### src/rtl/button_press_decoder_pkg.sv
// button_press_decoder_pkg: user-event codes shared with the time-set FSM
package button_press_decoder_pkg;
  localparam logic [1:0] EV_NONE   = 2'd0;
  localparam logic [1:0] EV_SHORT  = 2'd1;
  localparam logic [1:0] EV_LONG   = 2'd2;
  localparam logic [1:0] EV_REPEAT = 2'd3;
endpackage

### src/rtl/button_press_decoder.sv
// button_press_decoder: classifies debounced button activity into short/long/repeat events
module button_press_decoder
  import button_press_decoder_pkg::*;
#(
  parameter int unsigned HOLD_CYCLES   = 100_000_000,
  parameter int unsigned REPEAT_CYCLES = 25_000_000,
  parameter int unsigned CNT_W         = 27
) (
  input  logic clk,
  input  logic reset,
  input  logic pressed,
  input  logic pressEdge,
  input  logic releaseEdge,
  output logic shortPress,
  output logic longPress,
  output logic repeatPulse,
  output logic held
);
  typedef enum logic [1:0] {S_IDLE, S_PRESSED, S_HELD} state_t;
  if (HOLD_CYCLES < 2 || REPEAT_CYCLES < 2) begin : g_bad_params
    $error("HOLD_CYCLES and REPEAT_CYCLES must both be >= 2");
  end
  state_t           state_q, state_d;
  logic [CNT_W-1:0] cnt_q, cnt_d;
  logic [1:0]       ev_q, ev_d;
  logic             rel;
  assign rel = releaseEdge || !pressed;
  always_comb begin
    state_d = state_q;
    cnt_d   = '0;
    ev_d    = EV_NONE;
    case (state_q)
      S_IDLE:    state_d = (pressEdge && !releaseEdge) ? S_PRESSED : S_IDLE;
      S_PRESSED: begin
        if (rel) begin
          state_d = S_IDLE;
          ev_d    = releaseEdge ? EV_SHORT : EV_NONE;
        end else if (cnt_q == CNT_W'(HOLD_CYCLES - 1)) begin
          state_d = S_HELD;
          ev_d    = EV_LONG;
        end else cnt_d = cnt_q + CNT_W'(1);
      end
      S_HELD: begin
        // a release always beats a repeat that falls due on the same edge
        if (rel) state_d = S_IDLE;
        else if (cnt_q == CNT_W'(REPEAT_CYCLES - 1)) ev_d = EV_REPEAT;
        else cnt_d = cnt_q + CNT_W'(1);
      end
      default:   state_d = S_IDLE;
    endcase
  end
  always_ff @(negedge clk or posedge reset) begin
    if (reset) begin
      state_q <= S_IDLE;
      cnt_q   <= '0;
      ev_q    <= EV_NONE;
    end else begin
      state_q <= state_d;
      cnt_q   <= cnt_d;
      ev_q    <= ev_d;
    end
  end
  assign shortPress  = ev_q == EV_SHORT;
  assign longPress   = ev_q == EV_LONG;
  assign repeatPulse = ev_q == EV_REPEAT;
  assign held        = state_q == S_HELD;
endmodule

### config.mk
export PLATFORM = asap7
export DESIGN_NAME = button_press_decoder
export DESIGN_NICKNAME = d
export VERILOG_FILES = /design/src/rtl/button_press_decoder_pkg.sv /design/src/rtl/button_press_decoder.sv
export SDC_FILE = /design/constraint.sdc
export NUM_CORES = 1
export LEC_CHECK = 0
export ABC_AREA = 1
export BUFFER_PORTS_ARGS = -buffer_cell BUFx2_ASAP7_75t_R
export CORE_AREA = 1 1 8.3 8.5
export CORNER = BC
export CTS_CLUSTER_SIZE = 24
export DETAILED_ROUTE_END_ITERATION = 10
export DIE_AREA = 0 0 9.3 9.5
export HOLD_SLACK_MARGIN = 6.0
export PLACE_DENSITY = 0.78
export SLEW_MARGIN = 20
export SYNTH_ARGS = -nofsm -noshare
export SYNTH_HDL_FRONTEND = slang
export SYNTH_SLANG_ARGS = --single-unit
### constraint.sdc
# times in ps, capacitances in fF
create_clock -name clk -period 220 [get_ports clk]
set_input_delay 44 -clock clk [delete_from_list [all_inputs] [get_ports clk]]
set_output_delay 44 -clock clk [all_outputs]
set_load 0.5 [all_outputs]
==> flow_summary.yaml, run 1 <==
critical_path:
  worst-setup-path-type: "reg2out"
  cp.required_ps: 176
  end_kind: "primary output"
  cp_max_fo: 2
  rr_worst_depth: 9
  cp-start-kind: "register"
  cp.arrival_ps: 239
min_path:
  hold_depth: 3
  holdCritPathClass: "reg2reg"
cts:
  cts_buffer_depth: 2
  cts-root-buf: "BUFx2"
  cts_buffers: 5
  htree_levels: 2
  cts_tree: "done"
  clk_pin_slew_ps: 10
  cts_sinks: 31
  clock_latency_ps: 49
  cts_hold_buf: 0
grt:
  grt_pass1_vias: 2016
  grt_remaining_overflow: 0
  grt_pass1_wl_um: 889
  grt_use_total_pct: 8.136
  grt_max_degree: 32
die:
  start_util_pct: 57.88
  core_um2: 52.75
  die_h_um: 9.500
  rows: 27
  io_pins: 9
  die_w_um: 9.300
  dieArea_um2: 88.35
drt:
  drt_iter0_drc: 14
  via_per_inst: 5.444
  wirelength_um: 524
  vias: 2047
  drc_errors: 0
  wl_per_cell_um: 1.394
  firstDrtPassIters: 3
  ant_nets: 0
power_and_ir_drop:
  power.density_nw_per_um2: 9118
  fin_total_pwr_mw: 0.3608
  vdd_ir_drop_max_mv: 2.515
  leakage_nw: 19.68
timing:
  rsz0062_at_grt: "yes"
  timing.final.hold_violations: 0
  fin_setup_tns_ps: -649.9
  setup_viol: 31
  timing.final.max_slew_violations: 0
  tightest_slew_ps: 68.62
  finClkSkew_ps: 5.147
  maxSlewHeadroom_pct: 78.56
  fin_ws_ps: -63.43
place:
  gp_congestion: 0.5315
  dp_hpwl_um: 366.9
  placement.io_buffers: 8
  dpl_cell_area_um2: 35.34
synthesis:
  synth_most_common_cell: "NOR2x1"
  synth_common_cells: "NOR2x1 (58), INVx1 (35), NAND2x1 (33)"
  ys_ff_latch: 31
  synth.area.top_cells: "DFFASRHQNx1 (38%), NOR2x1 (17%), NAND2x1 (9.5%)"
  synthCells: 227
  synth-seq-area-share_pct: 38.49
  yosysTopAreaCellShare_pct: 38.49
  synth.avg_cell_area_um2: 0.1345
  async_flop_share_pct: 100.0
  netlist_area_um2: 30.53
  synth_cell_type_count: 23
  synth.largest_area_cell: "DFFASRHQNx1"
  synthFlopType: "DFFASRHQNx1"
  yosys_warnings: 1
finish:
  drive_gt1_share_pct: 30.75
  diodes: 0
  area_growth_pct: 29.61
  fin_nets: 326
  final_cell_area_um2: 39.57
outcome:
  violations: "setup timing"
  status: "finished, violations left"
job:
  cap_violations: 0
-- power by group --
group | internal, mW | switching [mW]
logic | 0.0141 | 0.0211
clock network | 0.0668 | 0.139
registers | 0.118 | 0.00120
total | 0.199 | 0.162
-- kinds of logic after synthesis --
logic type | after synthesis | synth area share, %
buffers and inverters | 37 | 5.969
XOR/XNOR | 21 | 11.03
AND/OR/NAND/NOR | 126 | 40.40
AO/OA/AOI/OAI | 11 | 3.964
flip-flops | 31 | 38.49
other | 1 | 0.1433
-- per-layer routing --
metal / vias up / global-route usage, % / wire length, um
M2: 1097 / 15.97 / 181
M5: 0 / 3.482 / 15
M4: 20 / 3.399 / 47
M3: 93 / 16.89 / 280
M6: 0 / 0 / 0
M1: 837 / - / -
M7: - / 0 / 0
-- state kept, by name, summed over array words and instances, names as in the netlist --
name / flops
cnt_q: 27
ev_q: 2
state_q: 2
-- critical path, cell delays in order, from the launching register on --
cell and delay (ps):
DFFASRHQNx1 42, INVx1 12, AND2x2 15, BUFx3 11
-- final cells by class --
type / instances / area (um^2)
clock buffer: 5 / 0.3645
tap: 54 / 1.575
fill: 287 / 13.18
tie: 31 / 1.356
inverter: 34 / 1.545
sequential: 31 / 11.75
clock inverter: 34 / 1.516
multi-input combinational: 158 / 18.37
timing repair buffer: 29 / 3.091
-- cells in the final DEF (no fill, tap or decap) --
| master | count |
|---|---|
| AND3x1 | 5 |
| NOR2x1 | 33 |
| DFFASRHQNx1 | 31 |
| NAND2x1 | 33 |
| OR4x2 | 3 |
| OAI21x1 | 5 |
| NOR3x1 | 4 |
| OR3x4 | 1 |
| NAND2x2 | 2 |
| AOI21x1 | 3 |
| OR2x2 | 4 |
| INVx1 | 66 |
| AND2x2 | 3 |
| INVx3 | 1 |
| NOR2x2 | 28 |
| OR4x1 | 1 |
| BUFx12f | 1 |
| BUFx3 | 19 |
| AO21x1 | 2 |
| XOR2x2 | 15 |
| TIEHIx1 | 31 |
| BUFx2 | 7 |
| OR3x1 | 1 |
| INVx5 | 1 |
| NAND3x1 | 8 |
| OA21x2 | 1 |
| BUFx6f | 7 |
| XNOR2x2 | 6 |
-- timing repair --
action                     4_1_cts  5_1_grt
setup buffers                    1        2
cloned                           2        0
gates resized for setup         33       11
pin swaps                       15        3
setup endpoints to repair       31       31
-- per-stage QoR --
stage | setup WS [ps] | utilization [%] | hold slack (ps) | instances
final | -63.43 | 75.01 | 55.42 | 376
after global placement | -61.60 | 67.00 | 52.07 | 333
after detailed placement | -61.55 | 67.00 | 53.00 | 333
after CTS | -64.32 | 73.47 | 55.63 | 374
after global routing | -70.05 | 75.01 | 57.53 | 376
after floorplan | -52.30 | - | 50.61 | 257
-- final timing paths --
kind	from	endpoint	slack (ps)
worst max-delay path	ev_q[1]	longPress	-63
worst min-delay path	cnt_q[24]	cnt_q[24]	55
worst max register to register	cnt_q[3]	cnt_q[10]	-4
worst min register to register	cnt_q[24]	cnt_q[24]	55
max in group asynchronous	reset	cnt_q[1]	78
min in group asynchronous	reset	cnt_q[20]	124
Power figures use the tool's default switching activity.
==> inputs of run 2 (changes only) <==
- PLACE_DENSITY: 0.78 -> 0.76
==> run 2 against run 1 <==
The flow still finishes with violations (setup timing). Combinational power is 3% lower. Critical path depth stayed put. Die area stayed put. Sequential power hardly changed.
==> flow_summary.yaml, run 2 (synthesized netlist as in run 1, its figures left out) <==
outcome:
  status: "finished, violations left"
  violations: "setup timing"
timing:
  rsz0062_at_grt: "yes"
  fin_setup_tns_ps: -593.8
  timing.final.hold_violations: 0
  tightest_slew_ps: 71.46
  finClkSkew_ps: 5.560
  fin_ws_ps: -63.96
  maxSlewHeadroom_pct: 77.67
  timing.final.max_slew_violations: 0
  setup_viol: 31
power_and_ir_drop:
  internal-power_mw: 0.2880
  p_switching_mw: 0.1661
  swShare_pct: 36.58
  vdd_ir_drop_max_mv: 3.479
  p_clk_share_pct: 66.2
  power.density_nw_per_um2: 11250
  p_comb_share_pct: 7.5
  fin_total_pwr_mw: 0.4542
  leakage_nw: 20.89
  power_frac_seq_pct: 26.3
drt:
  wl_per_cell_um: 1.353
  highest_layer: "M5"
  vias: 2064
  m4_length_um: 44
  drc_errors: 0
  via_per_inst: 5.432
  drt_iter0_drc: 26
  wirelength_um: 514
  m3_length_um: 274
  ant_nets: 0
  firstDrtPassIters: 2
  m2_length_um: 179
cts:
  clk_pin_slew_ps: 11
  cts_tree: "done"
  cts_sinks: 31
  cts-root-buf: "BUFx2"
  clock_latency_ps: 49
  cts_buffers: 5
  cts_hold_buf: 0
  htree_levels: 2
  cts_buffer_depth: 2
finish:
  reg.largest.list: "cnt_q x27, ev_q x2, state_q x2"
  largest_register: "cnt_q"
  final_cell_mix: "INVx1 (64), NOR2x1 (35), NAND2x1 (33), DFFASRHQNx1 (31), TIEHIx1 (31)"
  mostFrequentLayoutCell: "INVx1"
  fill_cells: 278
  diodes: 0
  drive_gt1_share_pct: 31.60
  fin_nets: 330
  largest_register_ff_count: 27
  area_growth_pct: 32.18
  final_cell_area_um2: 40.36
grt:
  grt_remaining_overflow: 0
  grt_pass1_wl_um: 874
  grt_max_degree: 32
  grt_use_total_pct: 7.821
  grt_pass1_vias: 2133
die:
  core_um2: 52.75
  dieArea_um2: 88.35
  die_w_um: 9.300
  rows: 27
  die_h_um: 9.500
  start_util_pct: 57.88
  io_pins: 9
job:
  cap_violations: 0
critical_path:
  r2r-end: "cnt_q[20]"
  end_kind: "primary output"
  cp.arrival_ps: 240
  r2r_start: "cnt_q[11]"
  worst-setup-path-type: "reg2out"
  cp-start-kind: "register"
  reg2reg_slack_ps: 0.3
  cp.required_ps: 176
  cp_max_fo: 2
  rr_worst_depth: 9
min_path:
  holdCritPathClass: "reg2reg"
  hp-start: "cnt_q[24]"
  holdPathEnd: "cnt_q[24]"
  hold_depth: 3
place:
  dp_hpwl_um: 362.2
  gp_congestion: 0.5057
  dpl_cell_area_um2: 35.84
  dp_worst_setup_slack_ps: -62.64
  placement.io_buffers: 8
==> run 2: changes by cell type in the layout (fill, tap and decap cells not counted), sizes merged <==
cell,before,now
BUF,34,40
INV,68,66
==> run 2: critical path: stages (launching register included) <==
cell         delay, ps
DFFASRHQNx1         42
INVx1               13
AND2x2              16
BUFx3               11
==> run 2: cell type report <==
| class | instances | area (um^2) | share of cell area [%] |
|---|---|---|---|
| tie cells | 31 | 1.356 | 3.360 |
| well taps | 54 | 1.575 | 3.902 |
| repair buffers | 33 | 3.412 | 8.454 |
| flip-flops and latches | 31 | 11.75 | 29.12 |
| clock inverters | 32 | 1.429 | 3.540 |
| inverters | 34 | 1.545 | 3.829 |
| multi-input cells | 158 | 18.25 | 45.23 |
| clock buffers | 7 | 1.035 | 2.565 |
==> run 2: stage by stage <==
| step | hold WS [ps] | instances | utilization (%) |
|---|---|---|---|
| after floorplan | 50.61 | 257 | - |
| after CTS | 52.99 | 379 | 74.90 |
| after global placement | 52.29 | 338 | 67.94 |
| final | 53.00 | 380 | 76.51 |
| after global routing | 55.97 | 380 | 76.51 |
| after detailed placement | 52.30 | 338 | 67.94 |
==> run 2: how the worst max path moves through the flow <==
stage	slack (ps)	cells past startpoint	end	start
final	-64	3	longPress	ev_q[1]
after floorplan	-52	6	cnt_q[10]	pressed
after global placement	-62	7	cnt_q[0]	pressed
after CTS	-65	3	longPress	ev_q[1]
after global routing	-69	3	longPress	ev_q[1]
after detailed placement	-63	7	cnt_q[20]	pressed
==> run 2: repair_timing <==
item / CTS / global route
pin swaps: 14 / 8
setup buffers: 1 / 1
hold endpoints to repair: 0 / 0
gates cloned: 2 / 0
setup endpoints to repair: 31 / 31
gates resized for setup: 26 / 13
==> run 2: power by group through the flow <==
stage | logic (mW) | clock network, mW | registers (mW)
2_1_floorplan | 0.0176 | 0.0434 | 0.122
3_3_place_gp | 0.0262 | 0.0434 | 0.122
3_5_place_dp | 0.0264 | 0.0434 | 0.122
4_1_cts | 0.0316 | 0.302 | 0.119
5_1_grt | 0.0357 | 0.324 | 0.119
6_report | 0.0341 | 0.301 | 0.119
==> run 2: routing by layer <==
| metal | track usage, % | vias up |
|---|---|---|
| M4 | 3.307 | 16 |
| M2 | 15.01 | 1101 |
| M7 | 0 | - |
| M5 | 3.139 | 0 |
| M1 | - | 845 |
| M3 | 16.64 | 102 |
| M6 | 0 | 0 |
==> inputs of run 3 (changes only) <==
- SETUP_SLACK_MARGIN: unset -> 2.0
- SKIP_LAST_GASP: unset -> 1
==> run 3 against run 2 <==
The run still ends with setup timing unresolved. Register-to-register slack hardly changed. Via count hardly changed. Die area unchanged. Routed wire length decreased by 0.19%. Design area unchanged. Largest power group unchanged. Largest cell class unchanged. Worst setup slack barely moved. Worst hold slack is essentially flat. Sequential share of layout area did not move. Critical endpoint unchanged. Sequential power about the same. Clock-buffer cell count is the same.
==> flow_summary.yaml, run 3 (synthesized netlist as in run 1, its figures left out) <==
min_path:
  hold_depth: 3
  holdCritPathClass: "reg2reg"
  hp-start: "cnt_q[24]"
  holdPathEnd: "cnt_q[24]"
cts:
  cts_tree: "done"
  cts_buffer_depth: 2
  cts_sinks: 31
  clk_pin_slew_ps: 11
  cts-root-buf: "BUFx2"
  clock_latency_ps: 49
  cts_buffers: 5
  htree_levels: 2
place:
  placement.io_buffers: 8
  dpl_cell_area_um2: 35.84
  dp_cells: 338
  gp_congestion: 0.5057
  dp_hpwl_um: 362.2
timing:
  rsz0062_at_grt: "yes"
  maxSlewHeadroom_pct: 77.67
  timing.final.max_slew_violations: 0
  finClkSkew_ps: 5.569
  fin_setup_tns_ps: -593.6
  hold_slack_ps: 53.00
  tightest_slew_ps: 71.46
  timing.final.hold_violations: 0
  fin_ws_ps: -63.96
  setup_viol: 31
critical_path:
  cp-start-kind: "register"
  cp.arrival_ps: 240
  r2r-end: "cnt_q[20]"
  worst-setup-path-type: "reg2out"
  rr_worst_depth: 9
  crit_start: "ev_q[1]"
  cp_slowest_cell: "DFFASRHQNx1"
  r2r_start: "cnt_q[11]"
  crit_path_cell_trace: "INVx1, AND2x2, BUFx3"
  cp.required_ps: 176
  end_kind: "primary output"
  cp_max_fo: 2
  reg2reg_slack_ps: 0.3
  critPathMaxStageDelay_ps: 42
power_and_ir_drop:
  leakage_nw: 20.89
  power.density_nw_per_um2: 11250
  vdd_ir_drop_max_mv: 3.479
die:
  rows: 27
  die_h_um: 9.500
  io_pins: 9
  start_util_pct: 57.88
  die_w_um: 9.300
  dieArea_um2: 88.35
  core_um2: 52.75
drt:
  firstDrtPassIters: 2
  drc_errors: 0
  wl_per_cell_um: 1.350
  drt_iter0_drc: 26
  vias: 2065
  via_per_inst: 5.434
  wirelength_um: 513
  ant_nets: 0
finish:
  reg.largest.list: "cnt_q x27, ev_q x2, state_q x2"
  drive_gt1_share_pct: 31.60
  fin_nets: 330
  diodes: 0
  mostFrequentLayoutCell: "INVx1"
  multi_input_area_um2: 18.25
  area_growth_pct: 32.18
  largest_register: "cnt_q"
  final_cell_area_um2: 40.36
  fill_cells: 278
  final_cells: 380
  largest_register_ff_count: 27
  final_util_pct: 76.51
  final_cell_mix: "INVx1 (64), NOR2x1 (35), NAND2x1 (33), DFFASRHQNx1 (31), TIEHIx1 (31)"
  seq_area_um2: 11.75
outcome:
  violations: "setup timing"
  status: "finished, violations left"
grt:
  grt_pass1_wl_um: 874
  grt_max_degree: 32
  grt_pass1_vias: 2134
  grt_remaining_overflow: 0
  grt_use_total_pct: 7.821
job:
  cap_violations: 0
## run 3: how the worst max path moves through the flow
stage                endpoint  slack [ps]  cells after the start
global placement     cnt_q[0]         -62                      7
detailed placement  cnt_q[20]         -63                      7
floorplan           cnt_q[10]         -52                      6
CTS                 longPress         -65                      3
finish              longPress         -64                      3
global route        longPress         -69                      3
## run 3: cell type report
cell class	count	area share (%)
tap	54	3.902
sequential	31	29.12
timing repair buffer	33	8.454
inverter	34	3.829
tie	31	3.360
multi-input combinational	158	45.23
clock inverter	32	3.540
clock buffer	7	2.565
## run 3: through the flow
step	power, mW	setup WS, ps
after floorplan	0.1831	-52.30
after global routing	0.4785	-68.66
after detailed placement	0.1916	-62.64
after CTS	0.4525	-65.00
after global placement	0.1913	-62.06
final	0.4541	-63.96
## run 3: what timing repair did
| action | 4_1_cts | 5_1_grt |
|---|---|---|
| gates resized for setup | 26 | 13 |
| setup buffers | 1 | 1 |
| cloned | 2 | 0 |
| setup endpoints to repair | 31 | 31 |
| pin swaps | 14 | 7 |
| hold buffers | 0 | 0 |
## run 3: power breakdown
group	internal, mW	switching [mW]	leakage [nW]
combinational	0.0134	0.0207	16.3
sequential	0.118	0.00106	3.09
clock	0.156	0.144	1.46
## run 3: routing by layer
layer,routed length (um),vias up,GRT usage (%),part of all wire (%)
M1,-,845,-,-
M2,177,1098,15.01,35
M3,274,106,16.64,53
M4,46,16,3.307,9.0
M5,15,0,3.139,2.9
M6,0,0,0,0
M7,0,-,0,0
## run 3: critical path: cells and delay by family (launching register included)
| kind | cells | cell delay (ps) |
|---|---|---|
| flip-flops | 1 | 42 |
| buffers and inverters | 2 | 24 |
| AND/OR/NAND/NOR | 1 | 15 |
